File: src/rtl/alu_scheduler.sv
// Round-robin scheduler that shares one external combinational ALU between two requesters.
// Each transaction runs IDLE -> EXEC -> DONE, returning a registered result/flags and a one-cycle ack.
module alu_scheduler #(
  parameter int N    = 8,
  parameter int CNTW = 8
) (
  input  logic            CLK50M,
  input  logic            RST,
  input  logic [1:0]      req,
  input  logic [N-1:0]    a0,
  input  logic [N-1:0]    b0,
  input  logic [1:0]      op0,
  input  logic [N-1:0]    a1,
  input  logic [N-1:0]    b1,
  input  logic [1:0]      op1,
  output logic [1:0]      ack,
  output logic [N-1:0]    result,
  output logic [3:0]      flags,
  output logic [N-1:0]    alu_a,
  output logic [N-1:0]    alu_b,
  output logic [1:0]      alu_ctrl,
  input  logic [N-1:0]    alu_res,
  input  logic [3:0]      alu_flags,
  output logic            busy,
  output logic            owner,
  output logic [CNTW-1:0] ops_cnt
);

  typedef enum logic [1:0] {IDLE, EXEC, DONE} state_t;

  state_t state;
  logic   last;
  logic   grant;

  // On contention the requester that was not served last wins.
  always_comb begin
    grant = (req == 2'b11) ? ~last : req[1];
  end

  always_ff @(posedge CLK50M) begin
    if (RST) begin
      state    <= IDLE;
      ack      <= 2'b00;
      result   <= '0;
      flags    <= '0;
      alu_a    <= '0;
      alu_b    <= '0;
      alu_ctrl <= 2'b00;
      busy     <= 1'b0;
      owner    <= 1'b0;
      ops_cnt  <= '0;
      last     <= 1'b1;
    end else begin
      case (state)
        IDLE: begin
          if (req != 2'b00) begin
            owner    <= grant;
            busy     <= 1'b1;
            alu_a    <= grant ? a1 : a0;
            alu_b    <= grant ? b1 : b0;
            alu_ctrl <= grant ? op1 : op0;
            state    <= EXEC;
          end
        end
        EXEC: begin
          result <= alu_res;
          flags  <= alu_flags;
          ack    <= owner ? 2'b10 : 2'b01;
          state  <= DONE;
        end
        DONE: begin
          ack     <= 2'b00;
          last    <= owner;
          ops_cnt <= ops_cnt + CNTW'(1);
          busy    <= 1'b0;
          state   <= IDLE;
        end
        default: begin
          state <= IDLE;
        end
      endcase
    end
  end

endmodule

File: config.mk
export PLATFORM = ihp-sg13g2
export DESIGN_NAME = alu_scheduler
export DESIGN_NICKNAME = d
export VERILOG_FILES = /design/src/rtl/alu_scheduler.sv
export SDC_FILE = /design/constraint.sdc
export NUM_CORES = 1
export LEC_CHECK = 0
export ABC_AREA = 0
export ABC_CLOCK_PERIOD_IN_PS = 1100
export CAP_MARGIN = 10
export CORE_MARGIN = 30
export CORE_UTILIZATION = 40
export CTS_BUF_LIST = sg13g2_buf_4 sg13g2_buf_8 sg13g2_buf_16
export CTS_CLUSTER_DIAMETER = 60
export DETAILED_ROUTE_END_ITERATION = 10
export DONT_BUFFER_PORTS = 1
export GPL_ROUTABILITY_DRIVEN = 0
export HOLD_SLACK_MARGIN = 0.12
export PLACE_DENSITY = 0.56
export SETUP_SLACK_MARGIN = 0.4
export SLEW_MARGIN = 40
export SYNTH_ARGS = -nofsm -noshare
export SYNTH_HDL_FRONTEND = slang
export SYNTH_SLANG_ARGS = --single-unit
export TNS_END_PERCENT = 30
File: constraint.sdc
create_clock -name CLK50M -period 1.1 [get_ports CLK50M]
set_input_delay 0.275 -clock CLK50M [delete_from_list [all_inputs] [get_ports CLK50M]]
set_output_delay 0.275 -clock CLK50M [all_outputs]
set_load 0.02 [all_outputs]
* Word level (Yosys, flattened, before mapping)
Index checks and enable logic that the tools add are counted.
** Cells by class
- Bitwise gates (word level) :: 1
- $add $sub $neg :: 1
- Equality and inequality tests :: 4
- Reductions and logical operators :: 6
- Multiplexer cells :: 10
** Operators by type and width (count)
- $mux 8 :: 2
- $add 8x1->8 const B :: 1
- $pmux 2 s2 :: 2
- $mux 2 :: 3
- $reduce_bool 2->1 :: 3
- $eq 2x2->1 const B :: 2
- $reduce_and 2->1 :: 2
- $eq 2x1->1 const B :: 1
- $logic_not 2->1 :: 1
- $mux 1 :: 2
- $ne 2x2->1 const B :: 1
- $pmux 1 s2 :: 1
- $not 1->1 :: 1
** Storage, ports and cells
- Output and inout bits :: 42
- Bits of input ports :: 52
- Flip-flop bits (word level) :: 45
- Logic and storage cells :: 33

* Longest topological paths before layout
Gate-level depths: netlist (run 1).
- Depth in word-level cells :: 3
- Depth in mapped cells :: 7
- Gate-level depth less buffers :: 4

* Worst setup path before layout (run 1)
Ideal clock, no wire load.
- Path type :: input port to flip-flop
- Start :: in req[0]
- End :: reg alu_a[1]
- Stages :: 6
- Data arrival time :: 0.780 ns
- Slack :: 0.197 ns
- Path buffers :: 2
- Required time :: 0.977 ns
- Library setup time :: 0.123 ns
- Cell sequence :: nand2_2 -> and2_1 -> buf_8 -> buf_8 -> o21ai_1 -> a21oi_1
** Between the ends
- Word-level cells in the longest chain between the ends :: 3
- Elaborated cells on any way between the ends :: 5
- Classes of those cells :: 1 x eq/ne; 2 x mux; 2 x reduce/logical
** RTL lines
- from (decl) :: RTL line 9 : input logic [1:0] req,
- $eq 2x2->1 :: RTL line 37 : grant = (req == 2'b11) ? ~last : req[1];
- $mux 1 :: RTL line 37
- $mux 8 :: RTL line 59 : alu_a <= grant ? a1 : a0;
- to (signal assigned) :: RTL line 59
- to (decl) :: RTL line 19 : output logic [N-1:0] alu_a,
Several ways; a longest one is shown, not always the timed one.
A chain may end at the register's enable or synchronous reset.

* Final worst setup path (run 1)
- Start :: reg state[0]
- End :: reg ops_cnt[6]
** Between the ends
- Word-level cells in the longest chain between the ends :: 1
** RTL lines
- from (decl) :: RTL line 31 : state_t state;
- from (signal assigned) :: RTL line 42 : state <= IDLE;
- from (signal assigned) :: RTL line 62 : state <= EXEC;
- from (signal assigned) :: RTL line 69 : state <= DONE;
- $eq 2x2->1 :: RTL line 54 : case (state)
- to (signal assigned) :: RTL line 74 : ops_cnt <= ops_cnt + CNTW'(1);
- to (decl) :: RTL line 26 : output logic [CNTW-1:0] ops_cnt
No other way between the ends.

==> results.txt, run 1 <==
----------------------------------------------------
[Setup path]
  Worst Setup End Kind ... register
  Peak fanout along the critical path ... 4
  Buf+Inv Stages, Crit Path ... 2
  Slowest cell delay on critical path ... 200 ps
  R2r worst-path depth ... 6
  Critical path launch point ... state[0]
  Reg2reg start ... state[0]
  Endpoint of the worst-slack reg-to-reg timing path ... ops_cnt[6]
  Cell type of the slowest stage on the worst timing path ... sg13g2_dfrbpq_2
  Element type at the critical path start ... register
  Crit path arrival time ... 1010 ps
  Worst setup path category ... reg -> reg
  Family with the most delay on the worst path ... simple AND/OR/NAND/NOR gates
  Required arrival time at the worst endpoint ... 1230 ps
  Setup slack of the worst register-to-register path ... 210 ps
  Cells along the critical path ... buf_2, nand3b_1, buf_4, nor4_2, xnor2_1, nor2_1

[Placed design]
  Placed insts ... 277
  Port Buffers ... 0
  Post-detail-place hpwl ... 7502 µm
  Setup slack at placement ... 88.32 ps

[STA]
  Slew @ Worst Pin ... 197.1 ps
  Worst-case headroom to the max-slew limit ... 92.14%
  Setup repair after global routing missed its margin ... true
  Number of slew-limit violations in the final report ... 0
  Final setup vio count ... 0
  Minimum setup slack in the final design ... 213.6 ps
  Hold Vio Cnt, Final ... 0
  Final-layout setup total negative slack ... 0 ps
  Maximum clock skew at final layout ... 5.284 ps
  Upper clock frequency limit ... 1128 MHz
  Fin crit period ... 886.4 ps
  Max-fanout violation count ... 0
  Period utilisation layout ... 80.58%

[Global route]
  Initial antenna violation count ... 0
  Maximum number of pins on one net before global-route repair ... 28
  Global route total overflow ... 0
  Vias in the first global route ... 1792
  Aggregate global-route resource usage ... 5.009%
  First-pass GRT wire length ... 13730 µm

[CTS]
  Root Driver ... sg13g2_buf_4
  Number of buffers created by CTS ... 9
  Clock slew seen by the registers of the worst setup and hold paths ... 50 ps
  Clock latency on the worst-skew pair ... 230 ps
  Maximum level of the CTS H-tree ... 3
  Sinks on Clock Net ... 45
  CTS tree ... done
  Clock Tree Buf Depth ... 2

[Finish]
  Ant diodes ... 0
  Fillcell total ... 581
  P&R area growth vs syn ... 19.92%
  Post-Layout Cell Count ... 306
  Fraction of final layout cells with drive strength greater than 1 ... 16.67%
  Number of nets in the layout ... 357

[Floorplanning]
  Well tap count ... 0
  Height of the chip ... 160.6 µm
  Row count ... 26
  Number of ports placed on the die boundary ... 94
  Die footprint ... 25780 µm²
  Core Region ... 9812 µm²
  Horizontal die dimension ... 160.6 µm
  Initial cell density of the core ... 41.22%

[Route]
  Detailed Routing Iterations Pass 1 ... 4
  Routed length on Metal2 ... 5202 µm
  Metal4 layer wire length in the routed design ... 23 µm
  Mean number of vias per cell ... 5.438
  Detailed-route DRC error count ... 0
  Routed length on Metal3 ... 4299 µm
  Drt total wl ... 9525 µm
  Final ANT Viol Nets ... 0
  Average detailed-routed wire length per instance ... 31.13 µm
  Total number of vias ... 1664
  Detailed router's first-iteration violation count ... 45

[Pwr]
  Power after layout ... 3.518 mW
  Cell area power density ... 725.3 nW/µm²
  Maximum ir drop on the vdd rail ... 0.007791 V
  Static leakage ... 333.8 nW

[Status]
  Run status ... complete, no violations

[Yosys]
  Most area-consuming cells after synthesis ... sg13g2_dfrbpq_1 (55%), sg13g2_o21ai_1 (8.3%), sg13g2_a21oi_1 (7.4%)
  Most frequent cell after synthesis ... sg13g2_dfrbpq_1
  Distinct cell type count after synthesis ... 28
  Syn. warnings ... 1
  Post-synthesis area per instance ... 17.90 µm²
  Fraction of synthesized cell area taken by the top area cell type ... 54.51%
  Mapped Cells ... 226
  Synthesized cell area ... 4044 µm²
  Post-synth top flop ... sg13g2_dfrbpq_1
  Area leader, netlist ... sg13g2_dfrbpq_1
  Leading post-synthesis cells by instance count ... sg13g2_dfrbpq_1 (45), sg13g2_o21ai_1 (37), sg13g2_a21oi_1 (33)
  Seq/Total Area, Yosys ... 54.51%
  Synthesized flop and latch total ... 45

[Hold path]
  Hold Path End ... result[0]
  Classification of the worst-slack hold path ... in -> reg
  Hold Path Origin ... RST
  Worst Hold Depth ... 1

[Job]
  MaxCap Viol Count ... 0

----------------------------------------------------
==> state kept, by name, indices dropped and copies added (netlist names) <==
signal,count
flags,4
ack,2
alu_ctrl,2
state,2
owner,1
result,8
alu_a,8
last,1
ops_cnt,8
busy,1
alu_b,8
==> cell type report <==
type / count / area, µm² / share of cell area (%)
tie cells: 45 / 326.6 / 6.734
repair buffers: 41 / 584.2 / 12.05
inverters: 3 / 18.14 / 0.3741
flip-flops and latches: 45 / 2219 / 45.75
multi-input cells: 160 / 1555 / 32.06
clock buffers: 9 / 130.6 / 2.694
clock inverters: 3 / 16.33 / 0.3367
==> stage by stage <==
stage | hold WS, ps | utilization (%) | area, µm²
global route | 67.89 | 49.43 | 4850
floorplan | 305.3 | - | 4391
finish | 91.31 | 49.43 | 4850
CTS | 87.06 | 48.02 | 4712
detailed placement | 318.2 | 44.01 | 4318
global placement | 312.6 | 44.01 | 4318
==> how the worst max path moves through the flow <==
| stage | end | cells past startpoint |
|---|---|---|
| after CTS | ops_cnt[6] | 6 |
| after global placement | alu_b[7] | 5 |
| after global routing | ops_cnt[6] | 6 |
| after detailed placement | flags[3] | 4 |
| after floorplan | alu_a[1] | 6 |
| final | ops_cnt[6] | 6 |
==> power breakdown <==
| group | total [mW] | switching (mW) | internal, mW |
|---|---|---|---|
| Combinational | 0.359 | 0.170 | 0.189 |
| Sequential | 2.48 | 0.124 | 2.35 |
| Clock | 0.680 | 0.370 | 0.309 |
| Total | 3.52 | 0.665 | 2.85 |
==> worst register-to-register path, stage delays in order, from the launching register on <==
cell	delay (ps)
sg13g2_dfrbpq_2	200
sg13g2_buf_2	80
sg13g2_nand3b_1	100
sg13g2_buf_4	110
sg13g2_nor4_2	140
sg13g2_xnor2_1	120
sg13g2_nor2_1	40
==> kinds of logic (layout without fill, tap and decap cells) <==
group,count (synthesis),in the layout,share of synthesized area [%]
compound gates,71,71,15.97
xor+xnor,7,7,2.512
other cells,1,45,0.1795
simple gates,81,81,19.25
buf+inv,20,56,7.133
flops,45,45,54.51
mux,1,1,0.4486
==> repair_timing <==
action	CTS	global route
endpoints found under the hold margin	26	26
resized for setup	24	20
pin swaps	7	3
endpoints found under the setup margin	86	86
setup buffers	11	6
==> metal layers <==
metal / up-vias / GRT usage [%] / share of wire (%)
Metal1: 929 / - / -
Metal2: 729 / 12.44 / 55
Metal3: 6 / 8.074 / 45
Metal4: 0 / 0 / 0.24
Metal5: - / 0 / 0
==> cell usage in the layout, fill, tap and decap left out, types with 2 or more instances in the layout <==
cell type / n
sg13g2_tiehi: 45
sg13g2_o21ai_1: 37
sg13g2_dfrbpq_1: 37
sg13g2_a21oi_1: 32
sg13g2_nand2_1: 26
sg13g2_nand3b_1: 20
sg13g2_buf_1: 17
sg13g2_buf_4: 15
sg13g2_nor2_1: 13
sg13g2_buf_8: 12
sg13g2_dfrbpq_2: 8
sg13g2_inv_1: 5
sg13g2_xnor2_1: 5
sg13g2_nand2b_1: 5
sg13g2_buf_2: 5
sg13g2_nand3_1: 4
sg13g2_nor2b_2: 3
sg13g2_nor4_2: 2
sg13g2_nor3_1: 2
sg13g2_xor2_1: 2
Power figures use the tool's default switching activity.
==> run 2, diff against run 1 <==
--- a/config.mk
+++ b/config.mk
@@ -5,8 +5,8 @@
 export SDC_FILE = /design/constraint.sdc
 export NUM_CORES = 1
 export LEC_CHECK = 0
-export ABC_AREA = 0
-export ABC_CLOCK_PERIOD_IN_PS = 1100
+export ABC_AREA = 1
+export ABC_CLOCK_PERIOD_IN_PS = 800
 export CAP_MARGIN = 10
 export CORE_MARGIN = 30
 export CORE_UTILIZATION = 40
@@ -16,7 +16,7 @@
 export DONT_BUFFER_PORTS = 1
 export GPL_ROUTABILITY_DRIVEN = 0
 export HOLD_SLACK_MARGIN = 0.12
-export PLACE_DENSITY = 0.56
+export PLACE_DENSITY = 0.59
 export SETUP_SLACK_MARGIN = 0.4
 export SLEW_MARGIN = 40
 export SYNTH_ARGS = -nofsm -noshare
==> constraint.sdc (replaced) <==
create_clock -name CLK50M -period 0.8 [get_ports CLK50M]
set_input_delay 0.2 -clock CLK50M [delete_from_list [all_inputs] [get_ports CLK50M]]
set_output_delay 0.2 -clock CLK50M [all_outputs]
set_load 0.02 [all_outputs]
==> run 2 against run 1 <==
Net effect: the flow now finishes with violations (setup timing); sequential power up 41%; utilization grew 7.0 points; first-iteration DRC count grew 53%; combinational power up 60%; largest cell class unchanged.
==> results.txt, run 2 <==
----------------------------------------------------
[Global route]
  Initial antenna violation count ... 0
  Vias in the first global route ... 1738
  Maximum number of pins on one net before global-route repair ... 14
  First-pass GRT wire length ... 13440 µm
  Aggregate global-route resource usage ... 5.190%
  Global route total overflow ... 0

[CTS]
  Number of buffers created by CTS ... 9
  Clock latency on the worst-skew pair ... 230 ps
  Maximum level of the CTS H-tree ... 3
  Root Driver ... sg13g2_buf_4
  Clock slew seen by the registers of the worst setup and hold paths ... 50 ps
  Clock Tree Buf Depth ... 2
  CTS tree ... done
  Sinks on Clock Net ... 45

[Placed design]
  Port Buffers ... 0
  Post-detail-place hpwl ... 7387 µm
  Placed Area ... 4473 µm²

[Hold path]
  Hold Path Origin ... RST
  Hold Path End ... owner
  Classification of the worst-slack hold path ... in -> reg
  Worst Hold Depth ... 1

[Yosys]
  Syn. warnings ... 1
  Synthesized cell area ... 3700 µm²
  Mapped Cells ... 225
  Post-synth top flop ... sg13g2_dfrbpq_1
  Synthesized flop and latch total ... 45
  Area leader, netlist ... sg13g2_dfrbpq_1
  Most frequent cell after synthesis ... sg13g2_a21oi_1
  Basic-gate share of the synthesized area counting and, or, nand and nor cells ... 12.85%
  Most area-consuming cells after synthesis ... sg13g2_dfrbpq_1 (60%), sg13g2_a21oi_1 (13%), sg13g2_o21ai_1 (8.6%)
  Leading post-synthesis cells by instance count ... sg13g2_a21oi_1 (52), sg13g2_dfrbpq_1 (45), sg13g2_o21ai_1 (35)
  Seq/Total Area, Yosys ... 59.59%
  Fraction of synthesized cell area taken by the top area cell type ... 59.59%
  Xor and xnor area share after synthesis ... 0%
  Synthesized-area fraction occupied by ao, oa, aoi and oai cells ... 21.33%
  Combinational family with the most area after synthesis ... compound AO/OA/AOI/OAI gates
  Share of synthesized area spent on multiplexers ... 0%
  Distinct cell type count after synthesis ... 19
  Post-synthesis area per instance ... 16.44 µm²

[STA]
  Hold Vio Cnt, Final ... 0
  Minimum setup slack in the final design ... -107.7 ps
  Upper clock frequency limit ... 1102 MHz
  Max-fanout violation count ... 0
  Worst-case headroom to the max-slew limit ... 92.01%
  Final setup vio count ... 38
  Setup repair after global routing missed its margin ... true
  Maximum clock skew at final layout ... 5.045 ps
  Final-layout setup total negative slack ... -2465 ps
  Fin crit period ... 907.7 ps
  Slew @ Worst Pin ... 200.4 ps
  Worst-case hold slack ... 15.59 ps
  Period utilisation layout ... 113.5%
  Number of slew-limit violations in the final report ... 0

[Finish]
  Most frequent cells in the layout ... sg13g2_a21oi_1 (48), sg13g2_tiehi (45), sg13g2_dfrbpq_2 (40)
  P&R area growth vs syn ... 37.76%
  Number of nets in the layout ... 372
  Final instance area ... 5097 µm²
  Commonest non-fill, non-tap cell in the layout ... sg13g2_a21oi_1
  Fraction of final layout cells with drive strength greater than 1 ... 32.62%
  Ant diodes ... 0

[Route]
  Detailed Routing Iterations Pass 1 ... 4
  Drt total wl ... 9200 µm
  Average detailed-routed wire length per instance ... 28.31 µm
  Detailed-route DRC error count ... 0
  Final ANT Viol Nets ... 0
  Total number of vias ... 1719
  Mean number of vias per cell ... 5.289
  Detailed router's first-iteration violation count ... 69

[Setup path]
  Element type at the critical path start ... register
  Slowest cell delay on critical path ... 220 ps
  Crit path arrival time ... 1020 ps
  Cells along the critical path ... inv_4, buf_2, buf_8, nor2_2, buf_8, buf_8, nand2b_1, nor2b_2
  R2r worst-path depth ... 8
  Worst setup path category ... reg -> reg
  Most common cell type on the critical path ... sg13g2_buf_8
  Buf+Inv Stages, Crit Path ... 5
  Required arrival time at the worst endpoint ... 920 ps
  Peak fanout along the critical path ... 7
  Setup slack of the worst register-to-register path ... -110 ps
  Worst Setup End Kind ... register
  Endpoint of the worst-slack reg-to-reg timing path ... ack[1]
  Reg2reg start ... state[0]
  Cell type of the slowest stage on the worst timing path ... sg13g2_dfrbpq_2
  Family with the most delay on the worst path ... buffers and inverters

[Floorplanning]
  Core Region ... 9027 µm²
  Height of the chip ... 156.2 µm
  Horizontal die dimension ... 156.2 µm
  Die footprint ... 24390 µm²
  Number of ports placed on the die boundary ... 94
  Initial cell density of the core ... 40.98%
  Well tap count ... 0
  Row count ... 25

[Job]
  MaxCap Viol Count ... 0

[Pwr]
  Maximum ir drop on the vdd rail ... 0.01936 V
  Power after layout ... 5.041 mW
  Static leakage ... 282.8 nW
  Cell area power density ... 989.2 nW/µm²

[Status]
  Run status ... complete, but fails checks
  Violated checks ... setup timing

----------------------------------------------------
[run 2: cell types whose count changed in the layout (fill, tap and decap cells not counted), moves of 5 or more]
cell / change
sg13g2_dfrbpq_1: -32
sg13g2_dfrbpq_2: +32
sg13g2_inv_1: +22
sg13g2_nand3b_1: -20
sg13g2_a21oi_1: +16
sg13g2_buf_8: +12
sg13g2_nor2_1: -6
sg13g2_nand2_2: +5
sg13g2_xnor2_1: -5
[run 2: through the flow]
stage	std cells	setup WS, ps	util [%]
finish	325	-107.7	56.46
detailed placement	302	-106.7	49.55
global route	325	-155.9	56.46
CTS	324	-107.0	55.02
floorplan	269	-80.72	-
global placement	302	-95.50	49.55
[run 2: cell type report]
| cell class | instances | area, µm² |
|---|---|---|
| clock inverter | 7 | 38.10 |
| inverter | 24 | 145.2 |
| sequential | 45 | 2277 |
| tie | 45 | 326.6 |
| timing repair buffer | 51 | 860.0 |
| clock buffer | 9 | 130.6 |
| multi-input combinational | 144 | 1319 |
| fill | 489 | 3930 |
[run 2: routing by layer]
metal / GRT usage, % / vias to the layer above / part of all wire (%) / routed length [µm]
Metal5: 0 / - / 0 / 0
Metal4: 0 / 0 / 0.99 / 91
Metal3: 8.071 / 10 / 44 / 4071
Metal2: 13.26 / 769 / 55 / 5037
Metal1: - / 940 / - / -
[run 2: cells by family after synthesis]
logic type / Yosys count
AO/OA/AOI/OAI: 87
buffers and inverters: 35
flip-flops: 45
other: 1
AND/OR/NAND/NOR: 57
[run 2: worst max-delay path by stage]
stage          cells past startpoint  startpoint    endpoint
2_1_floorplan                      8    state[0]  ops_cnt[7]
3_3_place_gp                       8    state[0]  ops_cnt[7]
3_5_place_dp                       8    state[0]  ops_cnt[7]
4_1_cts                            8    state[0]  ops_cnt[7]
5_1_grt                            7    state[1]  ops_cnt[7]
6_report                           8    state[0]      ack[1]
[run 2: report_power, final]
part	switching [mW]	total (mW)	internal [mW]
Clock	0.524	0.965	0.440
Sequential	0.194	3.50	3.31
Combinational	0.272	0.575	0.303
[run 2: worst reg2reg max path, stage delays in order, from the launching register on]
cell and delay, ps:
sg13g2_dfrbpq_2 220, sg13g2_inv_4 30, sg13g2_buf_2 70, sg13g2_buf_8 70, sg13g2_nor2_2 60, sg13g2_buf_8 100, sg13g2_buf_8 80, sg13g2_nand2b_1 70
sg13g2_nor2b_2 100
[run 2: repair_timing]
action,4_1_cts,5_1_grt
endpoints found under the setup margin,87,87
setup buffers,6,1
endpoints found under the hold margin,43,43
gates cloned,0,0
pin swaps,4,8
gates resized for setup,60,24
